$ cat config.mk
export PLATFORM = asap7
export DESIGN_NAME = logic_pipe_unit
export DESIGN_NICKNAME = d
export VERILOG_FILES = /design/src/rtl/logic_pipe_pkg.sv /design/src/rtl/logic_pipe_fn.sv /design/src/rtl/logic_pipe_unit.sv
export SDC_FILE = /design/constraint.sdc
export NUM_CORES = 1
export LEC_CHECK = 0
export ABC_CLOCK_PERIOD_IN_PS = 310
export BUFFER_PORTS_ARGS = -buffer_cell BUFx2_ASAP7_75t_R
export CAP_MARGIN = 20
export CORE_ASPECT_RATIO = 2
export CORE_MARGIN = 1
export CORE_UTILIZATION = 56
export CORNER = BC
export CTS_CLUSTER_DIAMETER = 15
export DETAILED_ROUTE_END_ITERATION = 7
export PLACE_DENSITY = 0.91
export SYNTH_ARGS = -nofsm -noshare
export SYNTH_HDL_FRONTEND = slang
export SYNTH_SLANG_ARGS = --single-unit
$ cat constraint.sdc
# times in ps, capacitances in fF
create_clock -name clk -period 310 [get_ports clk]
set_clock_uncertainty 20 [all_clocks]
set_input_delay 15.5 -clock clk [delete_from_list [all_inputs] [get_ports clk]]
set_output_delay 15.5 -clock clk [all_outputs]
set_load 2 [all_outputs]
$ cat src/rtl/logic_pipe_pkg.sv
// Shared definitions for the pipelined AND/XOR logic unit.
// Mode encodings for the E result and the per-bit E evaluator.
// Used by the stage-2 evaluator; no state lives here.
package logic_pipe_pkg;

  localparam logic [1:0] MODE_XOR  = 2'd0;
  localparam logic [1:0] MODE_OR   = 2'd1;
  localparam logic [1:0] MODE_XNOR = 2'd2;
  localparam logic [1:0] MODE_ANDN = 2'd3;

  // One bit of E from operand a and the pre-combined b&c term.
  function automatic logic e_sel(input logic [1:0] m, input logic a, input logic bc);
    logic r;
    r = 1'b0;
    case (m)
      MODE_XOR:  r = a ^ bc;
      MODE_OR:   r = a | bc;
      MODE_XNOR: r = ~(a ^ bc);
      MODE_ANDN: r = a & ~bc;
      default:   r = 1'b0;
    endcase
    return r;
  endfunction

endpackage

$ cat src/rtl/logic_pipe_fn.sv
// Combinational evaluator of D = a & bc and E = f(mode, a, bc).
// Latency: zero (pure combinational), sits in front of the stage-2 registers.
// Backpressure: none; the caller decides when the results are captured.
module logic_pipe_fn
  import logic_pipe_pkg::*;
#(
  parameter int WIDTH = 8
) (
  input  logic [WIDTH-1:0] a_i,
  input  logic [WIDTH-1:0] bc_i,
  input  logic [1:0]       mode_i,
  output logic [WIDTH-1:0] d_o,
  output logic [WIDTH-1:0] e_o
);

  // Bitwise evaluation; the mode applies uniformly across all bits.
  always_comb begin
    d_o = a_i & bc_i;
    e_o = '0;
    for (int i = 0; i < WIDTH; i++) begin
      e_o[i] = e_sel(mode_i, a_i[i], bc_i[i]);
    end
  end

endmodule

$ cat src/rtl/logic_pipe_unit.sv
// Two-stage pipelined D = A&B&C / mode-selected E unit with nonzero-D event counter.
// Latency: operands accepted at edge N appear on D/E with out_valid after edge N+1.
// Backpressure: full valid/ready; in_ready falls combinationally when both stages are held.
module logic_pipe_unit
  import logic_pipe_pkg::*;
#(
  parameter int WIDTH = 8,
  parameter int CNT_W = 16
) (
  input  logic             clk,
  input  logic             rst_n,
  input  logic             in_valid,
  output logic             in_ready,
  input  logic [WIDTH-1:0] A,
  input  logic [WIDTH-1:0] B,
  input  logic [WIDTH-1:0] C,
  input  logic [1:0]       mode,
  output logic             out_valid,
  input  logic             out_ready,
  output logic [WIDTH-1:0] D,
  output logic [WIDTH-1:0] E,
  input  logic             cnt_clr,
  output logic [CNT_W-1:0] nz_cnt
);

  logic             v1_q;
  logic [WIDTH-1:0] a1_q;
  logic [WIDTH-1:0] bc1_q;
  logic [1:0]       mode1_q;

  logic             v2_q;
  logic [WIDTH-1:0] d_q;
  logic [WIDTH-1:0] e_q;

  logic [CNT_W-1:0] cnt_q;
  logic [CNT_W-1:0] cnt_d;

  logic             adv1;
  logic             adv2;
  logic             out_fire;
  logic [WIDTH-1:0] d_nxt;
  logic [WIDTH-1:0] e_nxt;

  // A stage may advance when it is empty or the stage after it is moving.
  assign adv2     = !v2_q || out_ready;
  assign adv1     = !v1_q || adv2;
  assign in_ready = adv1;
  assign out_fire = v2_q && out_ready;

  // Stage 1: capture A, the pre-reduced B&C and the mode of this transaction.
  always_ff @(posedge clk or negedge rst_n) begin
    if (!rst_n) begin
      v1_q    <= 1'b0;
      a1_q    <= '0;
      bc1_q   <= '0;
      mode1_q <= MODE_XOR;
    end else if (adv1) begin
      v1_q <= in_valid;
      if (in_valid) begin
        a1_q    <= A;
        bc1_q   <= B & C;
        mode1_q <= mode;
      end
    end
  end

  logic_pipe_fn #(
    .WIDTH(WIDTH)
  ) u_fn (
    .a_i   (a1_q),
    .bc_i  (bc1_q),
    .mode_i(mode1_q),
    .d_o   (d_nxt),
    .e_o   (e_nxt)
  );

  // Stage 2: register results; bubbles move v2 but leave D/E untouched.
  always_ff @(posedge clk or negedge rst_n) begin
    if (!rst_n) begin
      v2_q <= 1'b0;
      d_q  <= '0;
      e_q  <= '0;
    end else if (adv2) begin
      v2_q <= v1_q;
      if (v1_q) begin
        d_q <= d_nxt;
        e_q <= e_nxt;
      end
    end
  end

  // Counter next state: clear wins, otherwise saturating increment on a nonzero-D delivery.
  always_comb begin
    cnt_d = cnt_q;
    if (cnt_clr) begin
      cnt_d = '0;
    end else if (out_fire && (d_q != '0) && (cnt_q != {CNT_W{1'b1}})) begin
      cnt_d = cnt_q + CNT_W'(1);
    end
  end

  // Counter register.
  always_ff @(posedge clk or negedge rst_n) begin
    if (!rst_n) begin
      cnt_q <= '0;
    end else begin
      cnt_q <= cnt_d;
    end
  end

  assign out_valid = v2_q;
  assign D         = d_q;
  assign E         = e_q;
  assign nz_cnt    = cnt_q;

endmodule

==> flow_summary.toml, run 1 <==
[cells_and_area]
nFillCells = 311
diodes = 0
syn2layout_area_growth_pct = 40.2
regArea_sq_um = 19.7
instances_no_fill = 588
nets = 530
drive_above_1_share = 0.436
multi_input_area_sq_um = 17.8

[clocking]
cts_root_buf = "BUFx4"
clk_path_buf_depth = 2
path_clk_slew_ps = 21
postCtsSetupBuffers = 0
tritoncts = "built"
cts_buffers = 5
cts_htree_levels = 2
clock_latency_ps = 45
clock_sinks = 52

[power]
power.density_mw_per_mm2 = 11000
power.share.clock = 0.231
leakagePower_nw = 27.4
vdd_drop_max_mv = 2.79
p_switching_mw = 0.228
total_power_mw = 0.634
p_seq_frac = 0.403
pwr-share-comb = 0.366
intPower_mw = 0.406
switching_share = 0.360

[placement]
dp_cells = 484
dp_hpwl_um = 647
place_ws_ps = 46.3
gp_congestion = 0.556
port_buffers = 64

[critical_path]
crit_path_start_kind = "flip-flop"
arrival_ps = 287
r2r-end = "nz_cnt[5]$_DFFE_PN0P_"
crit_start = "nz_cnt[0]$_DFFE_PN0P_"
reg2reg_slack_ps = 36
crit_path_end = "nz_cnt[5]$_DFFE_PN0P_"
required_ps = 323
path_class = "reg2reg"
worst-r2r-cell-count = 6
cp_max_fo = 19
cp-end-kind = "flip-flop"
r2r-start = "nz_cnt[0]$_DFFE_PN0P_"

[logic_synthesis]
synth_top_area_frac = 0.481
synth_commonest_cells = "DFFASRHQNx1 (52), INVx1 (52), AO21x1 (28), OA211x2 (19), OAI21x1 (19)"
syn_avg_cell_area_sq_um = 0.140
ys_types = 23
ys_ff_latch = 52
syn_inst = 292
ys_top_cells_by_area = "DFFASRHQNx1 (48%), AO21x1 (6.0%), INVx1 (5.6%)"
yosysWarnings = 1
ys_async_sr_fraction = 1.00
ys.flop_type = "DFFASRHQNx1"
yosysSeqAreaShare = 0.481
synth_top_cell_by_area = "DFFASRHQNx1"
syn_area_sq_um = 41.0

[drt]
drc = 0
routed_wl_um = 993
ant_nets = 0
vias = 3590
routed_via_density = 6.11
drtIter0Drc = 56
first_pass_iters = 4
wire_per_inst_um = 1.69

[grt]
grt_pass1_wl_um = 1620
grt-ovfl-total = 0
grt_pass1_vias = 3449
grt_usage = 0.112
grt_max_degree = 31

[die]
start_util = 0.575
dieArea_sq_um = 113
core-area_sq_um = 71.2
dieWidth_um = 8.05
rows = 44
die_y_um = 14.1
ios = 65

[timing]
fin_tns_setup_ps = 0
period_needed_ps = 274
worst_hold_slack_ps = -0.989
setup_viol = 0
fmax_mhz = 3650
worst_pin_slew_ps = 103
rsz0062_at_grt = "false"
relSlewSlack = 0.677
fin_crit_sh = 0.883
slew_violations = 0
worst_slack_ps = 36.3
hold_viol = 3

[run]
drv_cap = 0

[status]
status = "finished, violations left"
violations = "negative hold slack"

[worst_hold_path]
hold_path.class = "in2async"
[placed cells by master (no fill, tap or decap), types with 14 or more instances in the layout]
| cell type | n |
|---|---|
| AND3x1 | 18 |
| AO21x1 | 28 |
| BUFx2 | 161 |
| DFFASRHQNx1 | 52 |
| INVx1 | 52 |
| NOR2x1 | 14 |
| OA211x2 | 19 |
| OA21x2 | 14 |
| OAI21x1 | 19 |
| OR3x1 | 16 |
| TIEHIx1 | 52 |
[worst max-delay path, stage by stage, from the launching register on]
cell and delay [ps]:
DFFASRHQNx1 52, OR3x2 36, OR4x1 51, OAI21x1 34, BUFx6f 26, OA21x2 20
OA21x2 15
[power by group through the flow]
stage | combinational [mW] | sequential [mW] | clock (mW)
global route | 0.241 | 0.257 | 0.152
CTS | 0.227 | 0.254 | 0.146
global placement | 0.191 | 0.259 | 0
finish | 0.232 | 0.255 | 0.146
floorplan | 0.154 | 0.253 | 0
detailed placement | 0.194 | 0.260 | 0
[through the flow]
step / utilization / hold slack [ps] / area, sq um
after floorplan: - / -21.4 / 43.2
after global placement: 0.696 / 6.83 / 49.6
after detailed placement: 0.696 / 7.43 / 49.6
after CTS: 0.807 / 0.470 / 57.5
after global routing: 0.807 / 3.10 / 57.5
final: 0.807 / -0.989 / 57.5
[sequential cells by signal, summed over array words and instances (netlist names)]
register,cells
out_valid,1
a1_q,8
nz_cnt,16
E,8
D,8
bc1_q,8
mode1_q,2
v1_q,1
[how the worst min path moves through the flow]
stage	from	to	slack [ps]
2_1_floorplan	rst_n	D[0]$_DFFE_PN0P_	-21
3_5_place_dp	out_ready	out_valid$_DFFE_PN0P_	7
3_3_place_gp	out_ready	out_valid$_DFFE_PN0P_	7
5_1_grt	rst_n	nz_cnt[5]$_DFFE_PN0P_	3
4_1_cts	rst_n	nz_cnt[5]$_DFFE_PN0P_	0.5
6_report	rst_n	nz_cnt[5]$_DFFE_PN0P_	-1
[cells by family (layout without fill, tap and decap cells)]
kind of cell / count (synthesis) / in the layout / synth area share
AO/OA/AOI/OAI: 91 / 91 / 0.240
AND/OR/NAND/NOR: 75 / 75 / 0.164
buffers and inverters: 65 / 222 / 0.0822
flip-flops: 52 / 52 / 0.481
XOR/XNOR: 8 / 8 / 0.0313
other: 1 / 52 / 0.00107
[routing by layer]
layer  vias up  wire length (um)  global-route usage  part of all wire
M1        1340                 -                   -                 -
M2        1918               273               0.191              0.27
M3         287               594               0.284              0.60
M4          45                88              0.0295             0.089
M5           0                36              0.0338             0.036
M6           0                 0                   0                 0
M7           -                 0                   0                 0
[what timing repair did]
item | in CTS | in global routing
endpoints found under the hold margin | 76 | 0
hold buffers | 96 | 0
gates resized for setup | 0 | 0
[cell type report]
cell class,count,share of cell area
sequential,52,0.343
timing repair buffer,162,0.207
tap,88,0.0447
tie,52,0.0396
clock inverter,1,0.00127
inverter,52,0.0396
multi-input combinational,174,0.311
clock buffer,7,0.0142
Power figures use the tool's default switching activity.
==> inputs of run 2 (changes only) <==
--- a/config.mk
+++ b/config.mk
@@ -14,6 +14,7 @@
 export CORNER = BC
 export CTS_CLUSTER_DIAMETER = 15
 export DETAILED_ROUTE_END_ITERATION = 7
+export GPL_TIMING_DRIVEN = 0
 export PLACE_DENSITY = 0.91
 export SYNTH_ARGS = -nofsm -noshare
 export SYNTH_HDL_FRONTEND = slang
==> run 2 against run 1 <==
  * Highest routed layer unchanged
  * Largest cell class unchanged
  * Wire length down 3.8%
  * First-iteration DRC count up 3.6%
  * The run now ends clean
  * Non-clock buffer count up 4
==> flow_summary.toml, run 2 (synthesized netlist as in run 1, its figures left out) <==
[status]
status = "completed"

[run]
drv_cap = 0

[die]
rows = 44
die_y_um = 14.1
ios = 65
dieWidth_um = 8.05
core-area_sq_um = 71.2
dieArea_sq_um = 113
start_util = 0.575

[timing]
worst_slack_ps = 57.3
relSlewSlack = 0.667
fmax_mhz = 3960
fin_crit_sh = 0.815
worst_pin_slew_ps = 107
period_needed_ps = 253
hold_viol = 0
setup_viol = 0
fin_tns_setup_ps = 0
slew_violations = 0
rsz0062_at_grt = "false"
worst_hold_slack_ps = 0.742

[drt]
drc = 0
wire_per_inst_um = 1.61
first_pass_iters = 4
drtIter0Drc = 58
ant_nets = 0
routed_wl_um = 955
vias = 3535
routed_via_density = 5.97

[cells_and_area]
utilization = 0.812
largest_reg_flops = 16
nets = 534
final_common_cell = "BUFx2"
syn2layout_area_growth_pct = 41.1
diodes = 0
drive_above_1_share = 0.440
final_cell_mix = "BUFx2 (164), DFFASRHQNx1 (52), TIEHIx1 (52), INVx1 (52), AO21x1 (28)"

[placement]
port_buffers = 64
place_ws_ps = 61.7
gp_congestion = 0.537
dp_hpwl_um = 659

[clocking]
cts_root_buf = "BUFx4"
cts_buffers = 5
cts_htree_levels = 2
clock_latency_ps = 45
ctsResizeCount = 0
ctsHoldBuffers = 89
clock_sinks = 52
tritoncts = "built"
postCtsSetupBuffers = 0
path_clk_slew_ps = 24
clk_path_buf_depth = 2

[critical_path]
required_ps = 323
r2r-start = "nz_cnt[8]$_DFFE_PN0P_"
crit_path_start_kind = "flip-flop"
r2r-end = "nz_cnt[0]$_DFFE_PN0P_"
path_class = "reg2reg"
arrival_ps = 266
crit_start = "nz_cnt[8]$_DFFE_PN0P_"
cp-end-kind = "flip-flop"
reg2reg_slack_ps = 57
cp_max_fo = 10
worst-r2r-cell-count = 6

[power]
vdd_drop_max_mv = 3.55
power.density_mw_per_mm2 = 11000
leakagePower_nw = 28.0

[grt]
grt_usage = 0.109
grt-ovfl-total = 0
grt_pass1_wl_um = 1570
grt_max_degree = 34
grt_pass1_vias = 3581

[worst_hold_path]
hold_path.class = "in2async"
run 2: changes by cell type in the layout (fill, tap and decap cells not counted), sizes merged:
cell	previous run	this run
INV	53	54
BUF	169	172
run 2: report_power, final:
| group | switching [mW] | leakage (nW) | total [mW] | internal (mW) |
|---|---|---|---|---|
| Combinational | 0.115 | 21.6 | 0.234 | 0.119 |
| Clock | 0.0834 | 0.723 | 0.148 | 0.0646 |
| Sequential | 0.0316 | 5.68 | 0.252 | 0.220 |
| Total | 0.230 | 28.0 | 0.633 | 0.403 |
run 2: worst max-delay path by stage:
stage,to,slack (ps),cells after the start
after floorplan,nz_cnt[0]$_DFFE_PN0P_,76,6
after global placement,nz_cnt[0]$_DFFE_PN0P_,62,6
after detailed placement,nz_cnt[0]$_DFFE_PN0P_,62,6
after CTS,nz_cnt[0]$_DFFE_PN0P_,60,6
after global routing,nz_cnt[0]$_DFFE_PN0P_,52,6
final,nz_cnt[0]$_DFFE_PN0P_,57,6
run 2: critical path: stages, from the launching register on:
cell and delay [ps]:
DFFASRHQNx1 59, OR4x1 41, OR5x1 40, OAI21x1 22, BUFx6f 23, OA21x2 18
OA21x2 15
run 2: metrics by stage:
stage               instance area (sq um)  total power, mW  instances
finish                               57.8            0.633        592
global route                         57.8            0.652        592
CTS                                  57.8            0.629        592
detailed placement                   50.4            0.460        495
global placement                     50.4            0.456        495
floorplan                            43.2            0.408        343
run 2: cell type report:
cell class              count  area [sq um]
clock inverters             2         0.160
inverters                  52          2.27
well taps                  88          2.57
flip-flops and latches     52          19.7
fillers                   308          13.4
clock buffers               6         0.744
tie cells                  52          2.27
multi-input cells         174          17.8
repair buffers            153          11.2
plain buffers              13          1.09
run 2: per-layer routing:
metal / vias to the layer above / part of all wire / global-route usage / wire, um
M1: 1348 / - / - / -
M2: 1925 / 0.26 / 0.166 / 251
M3: 217 / 0.61 / 0.284 / 586
M4: 45 / 0.081 / 0.0288 / 77
M5: 0 / 0.040 / 0.0391 / 38
M6: 0 / 0 / 0 / 0
M7: - / 0 / 0 / 0
==> inputs of run 3 (changes only) <==
--- a/config.mk
+++ b/config.mk
@@ -5,7 +5,8 @@
 export SDC_FILE = /design/constraint.sdc
 export NUM_CORES = 1
 export LEC_CHECK = 0
-export ABC_CLOCK_PERIOD_IN_PS = 310
+export ABC_AREA = 1
+export ABC_CLOCK_PERIOD_IN_PS = 249
 export BUFFER_PORTS_ARGS = -buffer_cell BUFx2_ASAP7_75t_R
 export CAP_MARGIN = 20
 export CORE_ASPECT_RATIO = 2
@@ -15,7 +16,7 @@
 export CTS_CLUSTER_DIAMETER = 15
 export DETAILED_ROUTE_END_ITERATION = 7
 export GPL_TIMING_DRIVEN = 0
-export PLACE_DENSITY = 0.91
+export PLACE_DENSITY = 0.9
 export SYNTH_ARGS = -nofsm -noshare
 export SYNTH_HDL_FRONTEND = slang
 export SYNTH_SLANG_ARGS = --single-unit
==> constraint.sdc (replaced) <==
# times in ps, capacitances in fF
create_clock -name clk -period 249 [get_ports clk]
set_clock_uncertainty 20 [all_clocks]
set_input_delay 12.45 -clock clk [delete_from_list [all_inputs] [get_ports clk]]
set_output_delay 12.45 -clock clk [all_outputs]
set_load 2 [all_outputs]
==> run 3 against run 2 <==
  * The run now ends with negative hold slack unresolved
  * Setup slack worse by 47 ps
  * Via count up 5.0%
  * Combinational power up 36%
  * Sequential share of layout area fell by 2.2 points
  * First-iteration DRC count rose by 33%
  * Cell count increased by 9.1%
  * Total power up 24%
  * Register-to-register slack lost 47 ps
  * Wire length is 8.0% higher
  * Core utilization down 1.2 points
  * Largest power group is now combinational logic
  * Highest routed layer unchanged
==> flow_summary.toml, run 3 <==
[drt]
wire_per_inst_um = 1.60
first_pass_iters = 4
wl_m2_um = 320
drtIter0Drc = 77
routed_wl_um = 1030
routed_via_density = 5.74
wl_m3_um = 552
vias = 3711
drc = 0
dr_wl_m4_um = 125
ant_nets = 0

[grt]
m4_usage = 0.0406
m2_usage = 0.225
grt_pass1_wl_um = 1680
m3_usage = 0.242
grt_usage = 0.111
grt-busiest-layer = "M3"
grt_max_degree = 53
grt-ovfl-total = 0
grt_pass1_vias = 3504

[critical_path]
cp.buffers_inverters = 1
cp-end-kind = "flip-flop"
cp_slowest_cell = "DFFASRHQNx1"
crit_path_cell_trace = "NOR2x2 -> NAND2x2 -> NOR2x2 -> NAND2x2 -> NAND2x1 -> INVx1 -> NAND2x1 -> OAI21x1"
required_ps = 260
crit_path_start_kind = "flip-flop"
worst_path_dominant_cell_family = "simple AND/OR/NAND/NOR gates"
path_class = "reg2reg"
cp_max_fo = 6
arrival_ps = 250
max_stage_delay_ps = 59

[power]
vdd_drop_max_mv = 3.87
leakagePower_nw = 29.9
p_switching_mw = 0.303
power.share.clock = 0.215
power.density_mw_per_mm2 = 12800
intPower_mw = 0.485
p_seq_frac = 0.381
pwr-share-comb = 0.404
switching_share = 0.384

[placement]
dp_hpwl_um = 599
place_ws_ps = 10.6
port_buffers = 63
gp_congestion = 0.528

[cells_and_area]
syn2layout_area_growth_pct = 39.4
nets = 584
final_cell_mix = "BUFx2 (166), INVx1 (62), DFFASRHQNx1 (52), TIEHIx1 (52), NOR2x1 (48)"
drive_above_1_share = 0.368
largest_reg_flops = 16
final_common_cell = "BUFx2"
diodes = 0

[timing]
setup_viol = 0
fin_crit_sh = 0.958
worst_hold_slack_ps = -4.14
rsz0062_at_grt = "false"
worst_slack_ps = 10.4
relSlewSlack = 0.439
fmax_mhz = 4190
fin_tns_setup_ps = 0
slew_violations = 0
period_needed_ps = 239
hold_viol = 9
worst_pin_slew_ps = 179

[logic_synthesis]
yosysSeqAreaShare = 0.445
ys_top_cells_by_area = "DFFASRHQNx1 (45%), NOR2x1 (9.5%), AO21x1 (8.5%)"
ys_ff_latch = 52
synth_top_cell_by_area = "DFFASRHQNx1"
ys.flop_type = "DFFASRHQNx1"
synth_commonest_cells = "INVx1 (62), DFFASRHQNx1 (52), NOR2x1 (48), AO21x1 (43), NAND2x1 (35)"
yosysMostFrequentCell = "INVx1"
syn_inst = 335
ys_types = 21
syn_avg_cell_area_sq_um = 0.132
syn_area_sq_um = 44.3
synth_top_area_frac = 0.445
ys_async_sr_fraction = 1.00
yosysWarnings = 1

[clocking]
clk_path_buf_depth = 2
cts_root_buf = "BUFx4"
clock_latency_ps = 46
ctsResizeCount = 0
tritoncts = "built"
cts_buffers = 5
cts_htree_levels = 2
clock_sinks = 52
path_clk_slew_ps = 24

[die]
ios = 65
start_util = 0.574
dieWidth_um = 8.29
core-area_sq_um = 77.1
rows = 46
die_y_um = 14.6
dieArea_sq_um = 121

[worst_hold_path]
hold_path.class = "in2async"

[status]
violations = "negative hold slack"
status = "finished, violations left"

[run]
drv_cap = 0
## run 3: cell types whose count changed in the layout (fill, tap and decap cells not counted), sizes merged, moves of 7 or more
cell,before,now
INV,54,66
AO21,28,43
XNOR2,8,1
OA211,19,0
XOR2,0,13
NOR2,14,50
OA21,14,1
NAND2,11,41
OR3,17,2
## run 3: final cells by class
cell class / count / area, sq um
Tie cell: 52 / 2.27
Multi-Input combinational cell: 210 / 20.9
Tap cell: 92 / 2.68
Inverter: 63 / 2.77
Timing Repair Buffer: 160 / 11.8
Buffer: 9 / 0.846
Clock buffer: 5 / 0.510
Clock inverter: 3 / 0.277
Sequential cell: 52 / 19.7
Fill cell: 346 / 15.4
## run 3: path summary, 6_finish.rpt
path | startpoint | to | slack (ps) | cells past startpoint
max in group asynchronous | rst_n | E[3]$_DFFE_PN0P_ | 169 | 3
worst max register to register | nz_cnt[0]$_DFFE_PN0P_ | nz_cnt[11]$_DFFE_PN0P_ | 10 | 8
min in group clk | C[7] | bc1_q[7]$_DFFE_PN0P_ | 3 | 6
worst min register to register | E[2]$_DFFE_PN0P_ | E[2]$_DFFE_PN0P_ | 28 | 3
worst max-delay path | nz_cnt[0]$_DFFE_PN0P_ | nz_cnt[11]$_DFFE_PN0P_ | 10 | 8
worst min-delay path | rst_n | nz_cnt[0]$_DFFE_PN0P_ | -4 | 3
## run 3: logic make-up after synthesis
family          Yosys count  synth area share
compound gates           74             0.166
flops                    52             0.445
buf+inv                  72            0.0817
simple gates            122             0.255
other cells               1          0.000988
xor+xnor                 14            0.0507
## run 3: layer usage
metal | vias to the layer above | part of all wire
M3 | 308 | 0.54
M6 | 0 | 0
M5 | 0 | 0.032
M2 | 1954 | 0.31
M4 | 32 | 0.12
M1 | 1417 | -
M7 | - | 0
## run 3: worst reg2reg max path, stage delays in order (launching register included)
cell and delay (ps):
DFFASRHQNx1 59, NOR2x2 21, NAND2x2 20, NOR2x2 20, NAND2x2 17, NAND2x1 14
INVx1 15, NAND2x1 24, OAI21x1 15
## run 3: repair_timing
item,4_1_cts,5_1_grt
hold buffers,95,0
setup endpoints to repair,0,6
hold endpoints to repair,86,0
setup buffers,0,2
## run 3: per-stage QoR
step                instance area, sq um  instances  power [mW]  utilization
floorplan                           46.5        386       0.514            -
global placement                    53.8        541       0.572        0.697
detailed placement                  53.8        541       0.575        0.697
CTS                                 61.5        644       0.777        0.797
global route                        61.7        646       0.812        0.800
finish                              61.7        646       0.788        0.800
## run 3: power by group through the flow
stage,clock [mW],sequential [mW],combinational (mW)
floorplan,0,0.304,0.210
global placement,0,0.306,0.267
detailed placement,0,0.307,0.268
CTS,0.169,0.299,0.309
global route,0.177,0.302,0.333
finish,0.169,0.301,0.318
